==> src/rtl/cu_pkg.sv <==
// Shared types and encodings for the multi-cycle control unit.
package cu_pkg;

    typedef enum logic [3:0] {
        NOP  = 4'd0,
        IN   = 4'd1,
        OUT  = 4'd2,
        MOV  = 4'd3,
        SHL  = 4'd4,
        SHR  = 4'd5,
        INCA = 4'd6,
        INCB = 4'd7,
        ADD  = 4'd8,
        SUB  = 4'd9,
        AND  = 4'd10,
        OR   = 4'd11
    } opcode_e;

    localparam logic [3:0] F_PASSA = 4'b0000;
    localparam logic [3:0] F_PASSB = 4'b0001;
    localparam logic [3:0] F_INCA  = 4'b0010;
    localparam logic [3:0] F_INCB  = 4'b0011;
    localparam logic [3:0] F_ADD   = 4'b0100;
    localparam logic [3:0] F_SUB   = 4'b0101;
    localparam logic [3:0] F_AND   = 4'b0110;
    localparam logic [3:0] F_OR    = 4'b0111;
    localparam logic [3:0] F_SHR   = 4'b1000;
    localparam logic [3:0] F_SHL   = 4'b1001;

    localparam logic [1:0] BSEL_REG  = 2'b00;
    localparam logic [1:0] BSEL_ZERO = 2'b01;
    localparam logic [1:0] BSEL_EXT  = 2'b11;

    typedef enum logic [1:0] {
        IDLE = 2'd0,
        EXEC = 2'd1,
        DONE = 2'd2
    } state_e;

    // Opcodes 1100-1111 are reserved and rejected.
    function automatic logic is_illegal(input logic [3:0] op);
        return op[3] & op[2];
    endfunction

endpackage

==> src/rtl/btn_press_detect.sv <==
// Falling-edge detector for the active-low execute button; one-cycle press pulse.
module btn_press_detect (
    input  logic clk,
    input  logic rstn,
    input  logic btn_i,
    output logic press_o
);

    logic btn_q;

    always_ff @(posedge clk) begin
        if (!rstn) begin
            btn_q <= 1'b1;
        end else begin
            btn_q <= btn_i;
        end
    end

    assign press_o = btn_q & ~btn_i;

endmodule

==> src/rtl/param_control_unit.sv <==
// Multi-cycle control unit: latches an instruction on a button press and sequences
// ALU, B-mux and register-file enables, including repeated shifts.
module param_control_unit
    import cu_pkg::*;
#(
    parameter int unsigned NUM_REGS  = 4,
    parameter int unsigned MAX_SHIFT = 7,
    localparam int unsigned RAW      = $clog2(NUM_REGS),
    localparam int unsigned SHW      = $clog2(MAX_SHIFT + 1)
) (
    input  logic                clk,
    input  logic                rstn,
    input  logic                ex_btn,
    input  logic [3:0]          opcode,
    input  logic [RAW-1:0]      rd_sel,
    input  logic [RAW-1:0]      rs_sel,
    input  logic [SHW-1:0]      shamt,
    output logic [RAW-1:0]      a_sel,
    output logic [RAW-1:0]      b_reg_sel,
    output logic [1:0]          B_sel,
    output logic [3:0]          F_sel,
    output logic [NUM_REGS-1:0] write_en,
    output logic                write_o,
    output logic                busy,
    output logic                done,
    output logic                illegal
);

    state_e         state_q, state_d;
    opcode_e        op_q, op_d;
    logic [RAW-1:0] rd_q, rd_d;
    logic [RAW-1:0] rs_q, rs_d;
    logic [SHW-1:0] cnt_q, cnt_d;
    logic           illegal_q, illegal_d;
    logic           press;
    logic           is_shift;
    logic           wr_rd;

    btn_press_detect u_press (
        .clk     (clk),
        .rstn    (rstn),
        .btn_i   (ex_btn),
        .press_o (press)
    );

    assign is_shift = (op_q == SHL) || (op_q == SHR);

    always_ff @(posedge clk) begin
        if (!rstn) begin
            state_q   <= IDLE;
            op_q      <= NOP;
            rd_q      <= '0;
            rs_q      <= '0;
            cnt_q     <= '0;
            illegal_q <= 1'b0;
        end else begin
            state_q   <= state_d;
            op_q      <= op_d;
            rd_q      <= rd_d;
            rs_q      <= rs_d;
            cnt_q     <= cnt_d;
            illegal_q <= illegal_d;
        end
    end

    always_comb begin
        state_d   = state_q;
        op_d      = op_q;
        rd_d      = rd_q;
        rs_d      = rs_q;
        cnt_d     = cnt_q;
        illegal_d = 1'b0;
        case (state_q)
            IDLE: begin
                if (press) begin
                    if (is_illegal(opcode)) begin
                        illegal_d = 1'b1;
                    end else begin
                        op_d    = opcode_e'(opcode);
                        rd_d    = rd_sel;
                        rs_d    = rs_sel;
                        cnt_d   = shamt;
                        state_d = EXEC;
                    end
                end
            end
            EXEC: begin
                // Shifts stay until the count reaches one; shamt==0 leaves after one cycle.
                if (is_shift && (cnt_q > SHW'(1))) begin
                    cnt_d = cnt_q - SHW'(1);
                end else begin
                    state_d = DONE;
                end
            end
            DONE:    state_d = IDLE;
            default: state_d = IDLE;
        endcase
    end

    always_comb begin
        a_sel     = '0;
        b_reg_sel = '0;
        B_sel     = BSEL_ZERO;
        F_sel     = F_PASSA;
        write_en  = '0;
        write_o   = 1'b0;
        wr_rd     = 1'b0;
        if (state_q == EXEC) begin
            a_sel     = rd_q;
            b_reg_sel = rs_q;
            case (op_q)
                NOP: ;
                IN: begin
                    B_sel = BSEL_EXT;
                    F_sel = F_PASSB;
                    wr_rd = 1'b1;
                end
                OUT: write_o = 1'b1;
                MOV: begin
                    a_sel = rs_q;
                    wr_rd = 1'b1;
                end
                SHL: begin
                    F_sel = F_SHL;
                    wr_rd = (cnt_q != '0);
                end
                SHR: begin
                    F_sel = F_SHR;
                    wr_rd = (cnt_q != '0);
                end
                INCA: begin
                    F_sel = F_INCA;
                    wr_rd = 1'b1;
                end
                INCB: begin
                    B_sel = BSEL_REG;
                    F_sel = F_INCB;
                    wr_rd = 1'b1;
                end
                ADD: begin
                    B_sel = BSEL_REG;
                    F_sel = F_ADD;
                    wr_rd = 1'b1;
                end
                SUB: begin
                    B_sel = BSEL_REG;
                    F_sel = F_SUB;
                    wr_rd = 1'b1;
                end
                AND: begin
                    B_sel = BSEL_REG;
                    F_sel = F_AND;
                    wr_rd = 1'b1;
                end
                OR: begin
                    B_sel = BSEL_REG;
                    F_sel = F_OR;
                    wr_rd = 1'b1;
                end
                default: ;
            endcase
            if (wr_rd) begin
                write_en[rd_q] = 1'b1;
            end
        end
    end

    assign busy    = (state_q != IDLE);
    assign done    = (state_q == DONE);
    assign illegal = illegal_q;

endmodule

==> config.mk <==
export PLATFORM = asap7
export DESIGN_NAME = param_control_unit
export DESIGN_NICKNAME = d
export VERILOG_FILES = /design/src/rtl/cu_pkg.sv /design/src/rtl/btn_press_detect.sv /design/src/rtl/param_control_unit.sv
export SDC_FILE = /design/constraint.sdc
export NUM_CORES = 1
export LEC_CHECK = 0
export CORE_AREA = 1 1 5.3 8.6
export CORNER = BC
export DETAILED_ROUTE_END_ITERATION = 12
export DIE_AREA = 0 0 6.3 9.6
export DONT_BUFFER_PORTS = 1
export PLACE_DENSITY = 0.6
export SETUP_SLACK_MARGIN = 20.0
export SYNTH_ARGS = -nofsm -noshare
export SYNTH_HDL_FRONTEND = slang
export SYNTH_SLANG_ARGS = --single-unit
==> constraint.sdc <==
# times in ps, capacitances in fF
create_clock -name clk -period 248 [get_ports clk]
set_input_delay 24.8 -clock clk [delete_from_list [all_inputs] [get_ports clk]]
set_output_delay 24.8 -clock clk [all_outputs]
set_load 5 [all_outputs]
==> asap7_excerpts/config.mk <==
# Excerpt of asap7/config.mk
# A value set with ?= is a default, which the design's own settings replace.
export DONT_USE_CELLS          = *x1p*_ASAP7* *xp*_ASAP7*
export DONT_USE_CELLS          += SDF* ICG*
export MIN_ROUTING_LAYER       ?= M2
export MIN_CLK_ROUTING_LAYER   ?= M4
export MAX_ROUTING_LAYER       ?= M7
==> asap7_excerpts/tech.lef <==
# Excerpt of asap7/lef/asap7_tech_1x_201209.lef
LAYER M2
  TYPE ROUTING ;
  DIRECTION HORIZONTAL ;
  WIDTH 0.018 ;
  PITCH 0.045 0.036 ;
END M2
LAYER M3
  TYPE ROUTING ;
  DIRECTION VERTICAL ;
  PITCH 0.036 ;
  WIDTH 0.018 ;
END M3
LAYER M4
  TYPE ROUTING ;
  DIRECTION HORIZONTAL ;
  PITCH 0.048 ;
  WIDTH 0.024 ;
END M4
LAYER M5
  TYPE ROUTING ;
  DIRECTION VERTICAL ;
  PITCH 0.048 ;
  WIDTH 0.024 ;
END M5
LAYER M6
  TYPE ROUTING ;
  DIRECTION HORIZONTAL ;
  PITCH 0.064 ;
  WIDTH 0.032 ;
END M6
LAYER M7
  TYPE ROUTING ;
  DIRECTION VERTICAL ;
  PITCH 0.064 ;
  WIDTH 0.032 ;
  TYPE ROUTING ;
  DIRECTION VERTICAL ;
END M7
# Excerpt of asap7/lef/asap7sc7p5t_28_R_1x_220121a.lef
SITE asap7sc7p5t
  CLASS CORE ;
  SIZE 0.054 BY 0.270 ;
END asap7sc7p5t
==> asap7_excerpts/setRC.tcl <==
# Excerpt of asap7/setRC.tcl
# kohm/um and fF/um, for estimates until the routed wires are extracted.
set_layer_rc -layer M2 -resistance 4.62311E-02 -capacitance 1.84542E-01
set_layer_rc -layer M3 -resistance 3.63251E-02 -capacitance 1.53955E-01
set_layer_rc -layer M4 -resistance 2.03083E-02 -capacitance 1.89434E-01
set_layer_rc -layer M5 -resistance 1.93005E-02 -capacitance 1.71593E-01
set_layer_rc -layer M6 -resistance 1.18619E-02 -capacitance 1.76146E-01
set_layer_rc -layer M7 -resistance 1.25311E-02 -capacitance 1.47030E-01
set_wire_rc -signal -resistance 3.23151E-02 -capacitance 1.73323E-01
set_wire_rc -clock -resistance 5.13971E-02 -capacitance 1.44549E-01
==> asap7_excerpts/cells.lib <==
/* Parts of the Liberty data used for synthesis and timing (excerpt, values as in the source). It
   holds, for a selection of cell families, the type with the most instances after synthesis (run
   1). It also covers part of the worst setup path after layout (run 1). Some of that path's arcs
   have their delay table, in full. Units and nominal conditions, the same in each file, are given
   once. Other cells, attributes and tables are omitted. */
/* asap7/lib/NLDM/asap7sc7p5t_INVBUF_RVT_FF_nldm_220122.lib.gz */
library (asap7sc7p5t_INVBUF_RVT_FF_nldm_211120) {
  delay_model : table_lookup;
  capacitive_load_unit (1,ff);
  leakage_power_unit : "1pW";
  time_unit : "1ps";
  voltage_unit : "1V";
  input_threshold_pct_fall : 50;
  input_threshold_pct_rise : 50;
  nom_temperature : 0;
  nom_voltage : 0.77;
  output_threshold_pct_fall : 50;
  output_threshold_pct_rise : 50;
  slew_lower_threshold_pct_fall : 10;
  slew_lower_threshold_pct_rise : 10;
  slew_upper_threshold_pct_fall : 90;
  slew_upper_threshold_pct_rise : 90;
  operating_conditions (PVT_0P77V_0C) {
    process : 1;
    temperature : 0;
    voltage : 0.77;
  }
  cell (INVx1_ASAP7_75t_R) {
    area : 0.04374;
    leakage_power () {
      value : 32.6162;
    }
    pin (Y) {
      direction : output;
      function : "!A";
    }
    pin (A) {
      direction : input;
      capacitance : 0.683716;
      rise_capacitance : 0.683678;
      fall_capacitance : 0.683716;
    }
  }
}
/* asap7/lib/NLDM/asap7sc7p5t_OA_RVT_FF_nldm_211120.lib.gz */
library (asap7sc7p5t_OA_RVT_FF_nldm_211120) {
  cell (OA211x2_ASAP7_75t_R) {
    area : 0.11664;
    leakage_power () {
      value : 109.87;
    }
    pin (Y) {
      direction : output;
      function : "(A1 * B * C) + (A2 * B * C)";
    }
    pin (A1) {
      direction : input;
      capacitance : 0.541166;
      rise_capacitance : 0.536639;
      fall_capacitance : 0.541166;
    }
    pin (A2) {
      direction : input;
      capacitance : 0.570419;
      rise_capacitance : 0.570067;
      fall_capacitance : 0.570419;
    }
    pin (B) {
      direction : input;
      capacitance : 0.437017;
      rise_capacitance : 0.437017;
      fall_capacitance : 0.430291;
    }
    pin (C) {
      direction : input;
      capacitance : 0.447261;
      rise_capacitance : 0.447261;
      fall_capacitance : 0.439142;
    }
  }
}
/* asap7/lib/NLDM/asap7sc7p5t_SIMPLE_RVT_FF_nldm_211120.lib.gz */
library (asap7sc7p5t_SIMPLE_RVT_FF_nldm_250407) {
  lu_table_template (delay_template_7x7) {
    variable_1 : input_net_transition;
    variable_2 : total_output_net_capacitance;
  }
  cell (AND3x1_ASAP7_75t_R) {
    area : 0.08748;
    pin (Y) {
      direction : output;
      function : "(A * B * C)";
      timing () {
        related_pin : "C";
        timing_sense : positive_unate;
        timing_type : combinational;
        cell_rise (delay_template_7x7) {
          index_1 ("5, 10, 20, 40, 80, 160, 320");
          index_2 ("0.72, 1.44, 2.88, 5.76, 11.52, 23.04, 46.08");
          values ( \
            "17.1344, 19.7394, 24.1915, 32.1907, 47.435, 77.6336, 137.918", \
            "17.804, 20.4043, 24.8589, 32.8505, 48.1122, 78.3154, 138.603", \
            "19.0026, 21.6116, 26.0782, 34.0846, 49.3432, 79.5548, 139.834", \
            "20.7297, 23.4116, 27.9541, 36.0842, 51.4143, 81.6178, 141.896", \
            "23.4045, 26.1564, 30.7353, 38.9204, 54.353, 84.6764, 144.965", \
            "27.0181, 29.9648, 34.7576, 43.1155, 58.604, 88.9535, 149.403", \
            "31.4445, 34.7351, 39.9432, 48.6956, 64.5387, 95.1238, 155.654" \
          );
        }
      }
    }
    pin (A) {
      direction : input;
      capacitance : 0.653322;
      rise_capacitance : 0.652422;
      fall_capacitance : 0.653322;
    }
    pin (B) {
      direction : input;
      capacitance : 0.612447;
      rise_capacitance : 0.612447;
      fall_capacitance : 0.601276;
    }
    pin (C) {
      direction : input;
      capacitance : 0.645417;
      rise_capacitance : 0.645417;
      fall_capacitance : 0.633478;
    }
  }
}
/* asap7/lib/NLDM/asap7sc7p5t_SEQ_RVT_FF_nldm_220123.lib */
library (asap7sc7p5t_SEQ_RVT_FF_nldm_220123) {
  lu_table_template (delay_template_7x7) {
    variable_1 : input_net_transition;
    variable_2 : total_output_net_capacitance;
  }
  cell (DFFHQNx1_ASAP7_75t_R) {
    area : 0.2916;
    leakage_power () {
      value : 150.698;
    }
    pin (QN) {
      direction : output;
      function : "IQN";
      timing () {
        related_pin : "CLK";
        timing_sense : non_unate;
        timing_type : rising_edge;
        cell_fall (delay_template_7x7) {
          index_1 ("5, 10, 20, 40, 80, 160, 320");
          index_2 ("0.72, 1.44, 2.88, 5.76, 11.52, 23.04, 46.08");
          values ( \
            "32.221, 35.789, 41.5655, 50.4255, 65.2031, 92.4605, 145.878", \
            "33.746, 37.3171, 43.095, 51.954, 66.7169, 93.9906, 147.409", \
            "36.461, 40.0331, 45.8049, 54.6668, 69.46, 96.7046, 150.123", \
            "40.3932, 43.9543, 49.7248, 58.5865, 73.3693, 100.627, 154.045", \
            "45.564, 49.1282, 54.8955, 63.7651, 78.5317, 105.809, 159.231", \
            "52.3004, 55.8437, 61.6145, 70.4879, 85.2735, 112.537, 165.966", \
            "60.604, 64.1543, 69.9242, 78.7897, 93.5819, 120.861, 174.31" \
          );
        }
      }
    }
    pin (CLK) {
      direction : input;
      capacitance : 0.52201;
      rise_capacitance : 0.517449;
      fall_capacitance : 0.52201;
    }
    pin (D) {
      direction : input;
      capacitance : 0.62135;
      rise_capacitance : 0.62135;
      fall_capacitance : 0.619256;
    }
    ff (IQN,IQNN) {
      clocked_on : "CLK";
      next_state : "!D";
    }
  }
}
Use of the excerpt's cells after synthesis (run 1)
instances and area
  library cell                   count  area (µm²)
  DFFHQNx1                       15     4.374
  OA211x2                        10     1.166
  INVx1                          10     0.437
  AND3x1                         8      0.700
  types not in the excerpt (22)  63     6.794
  total                          106    13.472

Cell delays on the worst setup path of the routed design (run 1)
With extracted wires. A load is pins plus wire; the timer also models wire resistance, so a delay can differ from the table's value at that load.

start of the path
  path type = reg-to-output
  clock arrival at the launching flip-flop = 32.2 ps

arcs
  library cell  timing arc  transitions   input wire delay (ps)  slew at the input (ps)  output load (fF)  arc delay (ps)
  DFFHQNx1      CLK -> QN   rise -> fall  0.0                    21.4                    7.22              58.4
  INVx4         A -> Y      fall -> rise  0.7                    47.0                    4.32              13.7
  NAND2x1       B -> Y      rise -> fall  0.2                    17.3                    3.59              14.5
  OA21x2        A1 -> Y     fall -> fall  0.1                    25.2                    1.24              20.8
  NOR2x1        B -> Y      fall -> rise  0.1                    7.8                     3.17              13.0
  AND3x1        C -> Y      rise -> rise  0.6                    27.2                    5.26              33.1

end of the path
  arrival time = 188.0 ps
  required time = 223.2 ps
  setup slack = 35.2 ps

==> results.txt, run 1 <==
outcome -> finished, final reports clean
critical path startpoint category -> flop
pwr dens -> 14950 nW/µm²
WP data arrival -> 188 ps
Max Fclk -> 4.699 GHz
adder-cell share of the synthesized area -> 0
leakage power -> 8.784 nW
setup tns final -> 0 ps
Avg WL per Cell -> 1.649 µm
power share of the clock group -> 0.321
yosys warns -> 1
DR vias -> 996
slew at the pin with the worst max-slew slack -> 62.64 ps
die area -> 60.48 µm²
FF-to-FF Start -> state_q[1]
HP Class -> primary input to flop
RSZ-0062 raised after global routing -> false
post-synth net total -> 120
Multi-input gate area -> 7.844 µm²
Slew headroom -> 0.8042
total CTS buffers -> 3
Internal -> 0.1682 mW
I/O Pins -> 32
worst-path maximum fanout -> 6
share of layout cells above drive strength 1 -> 0.4274
Levels on crit path -> 5
Post-Syn Area -> 13.47 µm²
M3 wire length -> 151 µm
Post-CTS Setup Bufs -> 0
sequential share of power -> 0.461
logic gate share of total power -> 0.218
total wire length -> 282 µm
FF+latch count, synth -> 15
post-synthesis simple-gate area fraction -> 0.2890
largest net degree at the start of global routing -> 12
reg-to-reg slack, setup -> 51 ps
htree depth -> 1
Layout Nets -> 132
core area -> 31.10 µm²
compound-cell area share of the yosys netlist -> 0.2890
first-pass GRT wire length -> 441 µm
post-route core utilization -> 0.5073
Sink Count -> 15
VDD IR-drop max -> 4.162 mV
number of global-route vias before repair -> 999
Routability Congestion -> 0.5198
commonest non-fill, non-tap cell in the layout -> BUFx2
syn avg cell area -> 0.1271 µm²
die height -> 9.600 µm
iteration-0 DRC count of the detailed router -> 18
Inst Count DP -> 154
non-filler cells, final -> 171
Required @ worst endpoint -> 223 ps
CP delay by family, top -> simple AND/OR/NAND/NOR gates
Clock Pin Slew Worst Setup and Hold Paths -> 21 ps
DRC errors left -> 0
Max Slew Vio Count -> 0
gr usage total -> 0.05915
Worst Path Class, Setup -> flop to output pin
setup violators final -> 0
DP HPWL -> 222.6 µm
Hold Path Sink -> rs_q[1]
Hold Violations, Final -> 0
worst-case reg-to-reg path depth -> 5
row count -> 27
Cell Chain, Critical Path -> INVx4, NAND2x1, OA21x2, NOR2x1, AND3x1
GRT overflow -> 0
Sw Share -> 0.2868
Port-buffer cells -> 0
Chip Width -> 6.300 µm
commonest cells after routing, fill and taps aside -> BUFx2 (16), DFFHQNx1 (15), INVx1 (10), OA211x2 (10), OR2x2 (9)
via-per-instance ratio -> 5.825
fin crit period -> 212.8 ps
M2 WL -> 88 µm
post-route clock period utilization -> 0.8582
distinct cell type count after synthesis -> 26
Seq/Total Area, Yosys -> 0.3247
Hold Crit Depth -> 1
P&R area growth vs syn -> 17.10%
worst skew pair latency -> 33 ps
Post-DRT Antenna Nets -> 0
DR pass1 iterations -> 2
FF/Latch Area -> 4.374 µm²
crit end category -> output pin
Sw Pwr -> 0.06763 mW
Slowest cell on crit path -> DFFHQNx1
max cap viols -> 0
Fillers -> 174
CTS Buffer Depth -> 2
min-delay src -> rstn
CTS tree -> done
antenna diode count -> 0
Post-Syn Instances -> 106
clock skew -> 2.135 ps
Initial Util -> 0.4332
WHS -> 2.085 ps
routed wl M4 -> 22 µm
CP Buf/Inv Count -> 1
clock root buffer -> BUFx2
worst flop-to-flop path endpoint -> cnt_q[2]
XOR/XNOR Fraction of Synth Area -> 0
Crit path largest cell delay -> 58 ps
largest family of logic cells by synthesized area -> simple AND/OR/NAND/NOR gates
-- synthesized netlist by cell type --
cell type   n  area, µm²
AOI21x1     2     0.2333
AOI211x1    3     0.5249
AO32x2      1     0.1312
AO21x1      7     0.6124
BUFx6f      4     0.5832
OR4x2       1     0.1166
NOR2x1      4     0.3499
OR2x2       9     0.7873
OA21x2      3     0.3062
NAND2x2     1     0.1458
BUFx2       2     0.1458
AND5x1      2     0.2333
OAI21x1     5     0.5832
AND2x2      4     0.3499
AOI221x1    1     0.2041
NAND2x1     6     0.5249
AO22x1      1     0.1312
DFFHQNx1   15      4.374
AND3x1      8     0.6998
INVx2       1    0.05832
OR3x1       1    0.08748
OA211x2    10      1.166
INVx4       1    0.08748
INVx1      10     0.4374
AND5x2      1     0.2916
AND4x1      3     0.3062
-- power groups by stage --
stage          Clock (mW)  Combinational [mW]  Sequential, mW
2_1_floorplan           0              0.0514           0.108
3_3_place_gp            0              0.0462           0.112
3_5_place_dp            0              0.0464           0.112
4_1_cts            0.0759              0.0511           0.109
5_1_grt            0.0780              0.0536           0.109
6_report           0.0758              0.0513           0.109
-- final cells by class --
class,count,area share
Sequential cell,15,0.2773
Clock buffer,4,0.02865
Inverter,12,0.03697
Timing Repair Buffer,13,0.06007
Tap cell,54,0.09981
Multi-Input combinational cell,73,0.4972
-- repair_timing --
item / 4_1_cts / 5_1_grt
resized for setup: 0 / 1
endpoints found under the hold margin: 14 / 1
setup endpoints to repair: 0 / 4
hold buffers: 12 / 1
-- worst register-to-register path: cells and delay by family (launching register included) --
kind            cells  stage delay (ps)
compound gates      4              105
flops               1               65
simple gates        1               22
-- kinds of logic after synthesis --
family / after synthesis
and+or+nand+nor: 40
AOI/OAI and AO/OA: 33
buffers and inverters: 18
DFF: 15
-- state kept, by name, indices dropped and copies added, names as in the netlist --
name	cells
u_press.btn_q	1
illegal	1
rd_q	2
op_q	4
cnt_q	3
state_q	2
rs_q	2
-- worst max-delay path by stage --
stage	from	to	slack (ps)
after global placement	state_q[1]	cnt_q[2]	54
after detailed placement	state_q[1]	cnt_q[2]	52
final	op_q[2]	write_en[3]	35
after CTS	state_q[1]	write_en[3]	22
after global routing	op_q[2]	write_en[3]	28
after floorplan	op_q[2]	cnt_q[2]	67
-- through the flow --
stage,instance area [µm²],power (mW),setup slack (ps)
after floorplan,13.47,0.1594,67.16
after global placement,14.32,0.1583,54.38
after detailed placement,14.32,0.1586,51.56
after CTS,15.64,0.2356,22.13
after global routing,15.78,0.2409,28.40
final,15.78,0.2358,35.18
-- layer usage --
layer,GRT usage,vias to the layer above,part of all wire
M7,0,-,0
M4,0.02646,28,0.078
M6,0,0,0
M1,-,398,-
M2,0.09152,513,0.31
M3,0.1366,57,0.54
M5,0.03110,0,0.067
(Power assumes the default switching activity.)
==> run 2: changes to the inputs <==
--- a/config.mk
+++ b/config.mk
@@ -5,12 +5,11 @@
 export SDC_FILE = /design/constraint.sdc
 export NUM_CORES = 1
 export LEC_CHECK = 0
-export CORE_AREA = 1 1 5.3 8.6
+export CORE_AREA = 1 1 5.5 9
 export CORNER = BC
 export DETAILED_ROUTE_END_ITERATION = 12
-export DIE_AREA = 0 0 6.3 9.6
+export DIE_AREA = 0 0 6.5 10
 export DONT_BUFFER_PORTS = 1
-export PLACE_DENSITY = 0.6
 export SETUP_SLACK_MARGIN = 20.0
 export SYNTH_ARGS = -nofsm -noshare
 export SYNTH_HDL_FRONTEND = slang
==> run 2 against run 1 <==
Largest power group unchanged. Via count decreased by 0.10%. Critical endpoint is now write_en[2]. Critical path depth unchanged. Count of clock-buffer cells in the layout unchanged. Highest routed layer unchanged. Non-clock buffer count unchanged.
==> results.txt, run 2 (same netlist as run 1, synthesis figures left out) <==
FF-to-FF Start -> state_q[1]
first-pass GRT wire length -> 442 µm
total wire length -> 287 µm
Max Slew Vio Count -> 0
worst skew pair latency -> 33 ps
Slowest cell on crit path -> DFFHQNx1
clock skew -> 3.135 ps
routed wl M4 -> 22 µm
die height -> 10 µm
commonest cells after routing, fill and taps aside -> BUFx2 (16), DFFHQNx1 (15), INVx1 (10), OA211x2 (10), OR2x2 (9)
die area -> 65.00 µm²
largest reg by FF count -> op_q
CTS Buffer Depth -> 2
Largest regs -> op_q x4, cnt_q x3
CP Buf/Inv Count -> 1
Max Fclk -> 4.656 GHz
DR pass1 iterations -> 2
VDD IR-drop max -> 3.769 mV
critical path startpoint category -> flop
htree depth -> 1
gr usage total -> 0.05492
Chip Width -> 6.500 µm
Initial Util -> 0.3886
worst flop-to-flop path endpoint -> cnt_q[2]
CTS tree -> done
Post-DRT Antenna Nets -> 0
outcome -> finished, final reports clean
reg-to-reg slack, setup -> 49 ps
fin crit period -> 214.8 ps
slew at the pin with the worst max-slew slack -> 62.59 ps
P&R area growth vs syn -> 17.96%
iteration-0 DRC count of the detailed router -> 16
M3 wire length -> 159 µm
clock root buffer -> BUFx2
share of layout cells above drive strength 1 -> 0.4274
critical path startpoint -> op_q[2]
Routability Congestion -> 0.5433
core area -> 34.67 µm²
number of global-route vias before repair -> 1006
leakage power -> 8.784 nW
WHS -> 1.032 ps
Layout Nets -> 132
Clock Pin Slew Worst Setup and Hold Paths -> 22 ps
Levels on crit path -> 5
I/O Pins -> 32
worst-case reg-to-reg path depth -> 5
crit end category -> output pin
CP delay by family, top -> simple AND/OR/NAND/NOR gates
HP Class -> primary input to flop
WP data arrival -> 190 ps
max cap viols -> 0
worst-path maximum fanout -> 6
Cell Chain, Critical Path -> INVx4, NAND2x1, OA21x2, NOR2x1, AND3x1
Required @ worst endpoint -> 223 ps
Worst Setup EP -> write_en[2]
largest net degree at the start of global routing -> 12
total CTS buffers -> 3
GRT overflow -> 0
Crit path largest cell delay -> 58 ps
Port-buffer cells -> 0
setup tns final -> 0 ps
Hold Violations, Final -> 0
DRC errors left -> 0
DP HPWL -> 236.1 µm
Sink Count -> 15
min-delay src -> rstn
max FFs per register -> 4
Avg WL per Cell -> 1.640 µm
antenna diode count -> 0
commonest non-fill, non-tap cell in the layout -> BUFx2
setup violators final -> 0
Slew headroom -> 0.8044
post-route clock period utilization -> 0.8661
row count -> 29
RSZ-0062 raised after global routing -> false
via-per-instance ratio -> 5.686
pwr dens -> 14820 nW/µm²
DR vias -> 995
Worst Path Class, Setup -> flop to output pin
M2 WL -> 88 µm
Post-CTS Setup Bufs -> 0
[run 2: area by class of cell]
type	count	area [µm²]
Multi-Input combinational cell	73	7.844
Clock buffer	4	0.4520
Inverter	12	0.5832
Fill cell	197	18.78
Sequential cell	15	4.374
Tap cell	58	1.691
Timing Repair Buffer	13	0.9477
[run 2: through the flow]
step,util,setup slack [ps],power [mW],area [µm²],std cells
finish,0.4584,33.21,0.2356,15.89,175
detailed placement,0.4163,50.73,0.1588,14.43,158
global placement,0.4163,54.39,0.1584,14.43,158
floorplan,-,67.16,0.1594,13.47,106
global route,0.4584,28.21,0.2411,15.89,175
CTS,0.4546,23.85,0.2358,15.76,174
[run 2: worst min path at each step]
stage | to | slack [ps] | cells after the start
2_1_floorplan | illegal | 24 | 1
3_3_place_gp | illegal | 25 | 1
3_5_place_dp | illegal | 25 | 1
4_1_cts | illegal | 0.4 | 2
5_1_grt | rd_q[0] | 0.9 | 1
6_report | state_q[1] | 1 | 2
[run 2: report_power, final]
group | internal [mW] | switching, mW | total [mW]
Clock | 0.0435 | 0.0319 | 0.0753
Combinational | 0.0257 | 0.0258 | 0.0514
Sequential | 0.0990 | 0.00979 | 0.109
Total | 0.168 | 0.0674 | 0.236
[run 2: repair_timing]
item                       in CTS  in global routing
hold buffers                   12                  1
setup endpoints to repair       0                  4
resized for setup               0                  1
hold endpoints to repair       14                  1
[run 2: metal layers]
metal	part of all wire	vias up	track usage
M1	-	398	-
M2	0.31	530	0.08660
M3	0.55	45	0.1271
M4	0.077	22	0.02544
M5	0.056	0	0.02441
M6	0	0	0
M7	0	-	0
[run 2: worst register-to-register path: stages (launching register included)]
cell and delay, ps:
DFFHQNx1 65, NAND2x2 22, AOI211x1 32, AO21x1 36
OA21x2 22, OA21x2 15
==> run 3: changes to the inputs <==
--- a/config.mk
+++ b/config.mk
@@ -10,6 +10,7 @@
 export DETAILED_ROUTE_END_ITERATION = 12
 export DIE_AREA = 0 0 6.5 10
 export DONT_BUFFER_PORTS = 1
+export HOLD_SLACK_MARGIN = 6.0
 export SETUP_SLACK_MARGIN = 20.0
 export SYNTH_ARGS = -nofsm -noshare
 export SYNTH_HDL_FRONTEND = slang
==> run 3 against run 2 <==
Core utilization grew 0.42 points. First-iteration DRC count grew 19%. Register-to-register slack gained 2 ps. Clock power shrank 0.9%. Combinational power grew 4%. Critical path depth is the same. Global-route usage grew 0.056 points. Largest power group unchanged.
==> results.txt, run 3 (same netlist as run 1, synthesis figures left out) <==
Routability Congestion -> 0.5433
post-route clock period utilization -> 0.8651
I/O Pins -> 32
row count -> 29
VDD IR-drop max -> 3.716 mV
die height -> 10 µm
worst-path maximum fanout -> 6
final std cell area, no fill -> 16.04 µm²
Port-buffer cells -> 0
gr usage total -> 0.05548
commonest non-fill, non-tap cell in the layout -> BUFx2
Required @ worst endpoint -> 223 ps
Worst Path Class, Setup -> flop to output pin
Hold Violations, Final -> 0
DR vias -> 1000
htree depth -> 1
CTS Buffer Depth -> 2
Max Slew Vio Count -> 0
GRT overflow -> 0
crit end category -> output pin
Post-DRT Antenna Nets -> 0
share of layout cells above drive strength 1 -> 0.4370
Clock Pin Slew Worst Setup and Hold Paths -> 21 ps
Sink Count -> 15
Placed Area -> 14.43 µm²
RSZ-0062 raised after global routing -> false
number of global-route vias before repair -> 1016
total CTS buffers -> 3
iteration-0 DRC count of the detailed router -> 19
clock root buffer -> BUFx2
outcome -> finished, final reports clean
first-pass GRT wire length -> 445 µm
max cap viols -> 0
Initial Util -> 0.3886
via-per-instance ratio -> 5.650
core area -> 34.67 µm²
total wire length -> 290 µm
DRC errors left -> 0
setup violators final -> 0
Slew headroom -> 0.8062
DP HPWL -> 236.1 µm
leakage power -> 8.890 nW
CTS tree -> done
max FFs per register -> 4
WP data arrival -> 190 ps
antenna diode count -> 0
Layout Nets -> 134
P&R area growth vs syn -> 19.05%
HP Class -> primary input to flop
Max Fclk -> 4.661 GHz
DR pass1 iterations -> 4
die area -> 65.00 µm²
setup tns final -> 0 ps
Avg WL per Cell -> 1.638 µm
slew at the pin with the worst max-slew slack -> 62.03 ps
largest reg by FF count -> op_q
critical path startpoint category -> flop
commonest cells after routing, fill and taps aside -> BUFx2 (18), DFFHQNx1 (15), INVx1 (10), OA211x2 (10), OR2x2 (9)
Chip Width -> 6.500 µm
fin crit period -> 214.6 ps
clock skew -> 2.171 ps
Largest regs -> op_q x4, cnt_q x3
largest net degree at the start of global routing -> 14
worst skew pair latency -> 32 ps
pwr dens -> 14760 nW/µm²
[run 3: layout make-up]
type | count | area, µm²
fillers | 196 | 18.63
flip-flops and latches | 15 | 4.374
well taps | 58 | 1.691
repair buffers | 15 | 1.094
inverters | 12 | 0.5832
multi-input cells | 73 | 7.844
clock buffers | 4 | 0.4520
[run 3: critical path: stages, from the launching register on]
cell	delay (ps)
DFFHQNx1	58
INVx4	14
NAND2x1	15
OA21x2	21
NOR2x1	14
AND3x1	33
[run 3: power breakdown]
group	internal [mW]	switching [mW]	total (mW)	leakage [nW]
Clock	0.0435	0.0311	0.0746	0.359
Sequential	0.0990	0.00978	0.109	2.42
Combinational	0.0262	0.0270	0.0532	6.11
[run 3: metrics by stage]
| stage | power (mW) | utilization | instances | setup slack, ps | hold slack [ps] |
|---|---|---|---|---|---|
| floorplan | 0.1594 | - | 106 | 67.16 | 24.35 |
| global placement | 0.1584 | 0.4163 | 158 | 54.39 | 24.82 |
| detailed placement | 0.1588 | 0.4163 | 158 | 50.73 | 24.89 |
| CTS | 0.2370 | 0.4567 | 175 | 23.85 | 6.427 |
| global route | 0.2431 | 0.4626 | 177 | 28.21 | 8.392 |
| finish | 0.2367 | 0.4626 | 177 | 33.44 | 10.07 |
[run 3: final timing paths]
kind	start	to	slack, ps	cells after the start
worst min register to register	cnt_q[2]	cnt_q[2]	56	2
worst max register to register	state_q[1]	cnt_q[2]	51	5
worst min-delay path	rd_sel[0]	rd_q[0]	10	2
worst max-delay path	op_q[2]	write_en[1]	33	5
[run 3: timing repair]
action,4_1_cts,5_1_grt
endpoints found under the hold margin,15,2
resized for setup,0,1
hold buffers,13,2
setup endpoints to repair,0,4
setup buffers,0,0
[run 3: layer usage]
metal | wire, µm | vias up | global-route usage
M1 | - | 402 | -
M2 | 86 | 519 | 0.08602
M3 | 163 | 57 | 0.1299
M4 | 25 | 22 | 0.02674
M5 | 14 | 0 | 0.02312
M6 | 0 | 0 | 0
M7 | 0 | - | 0
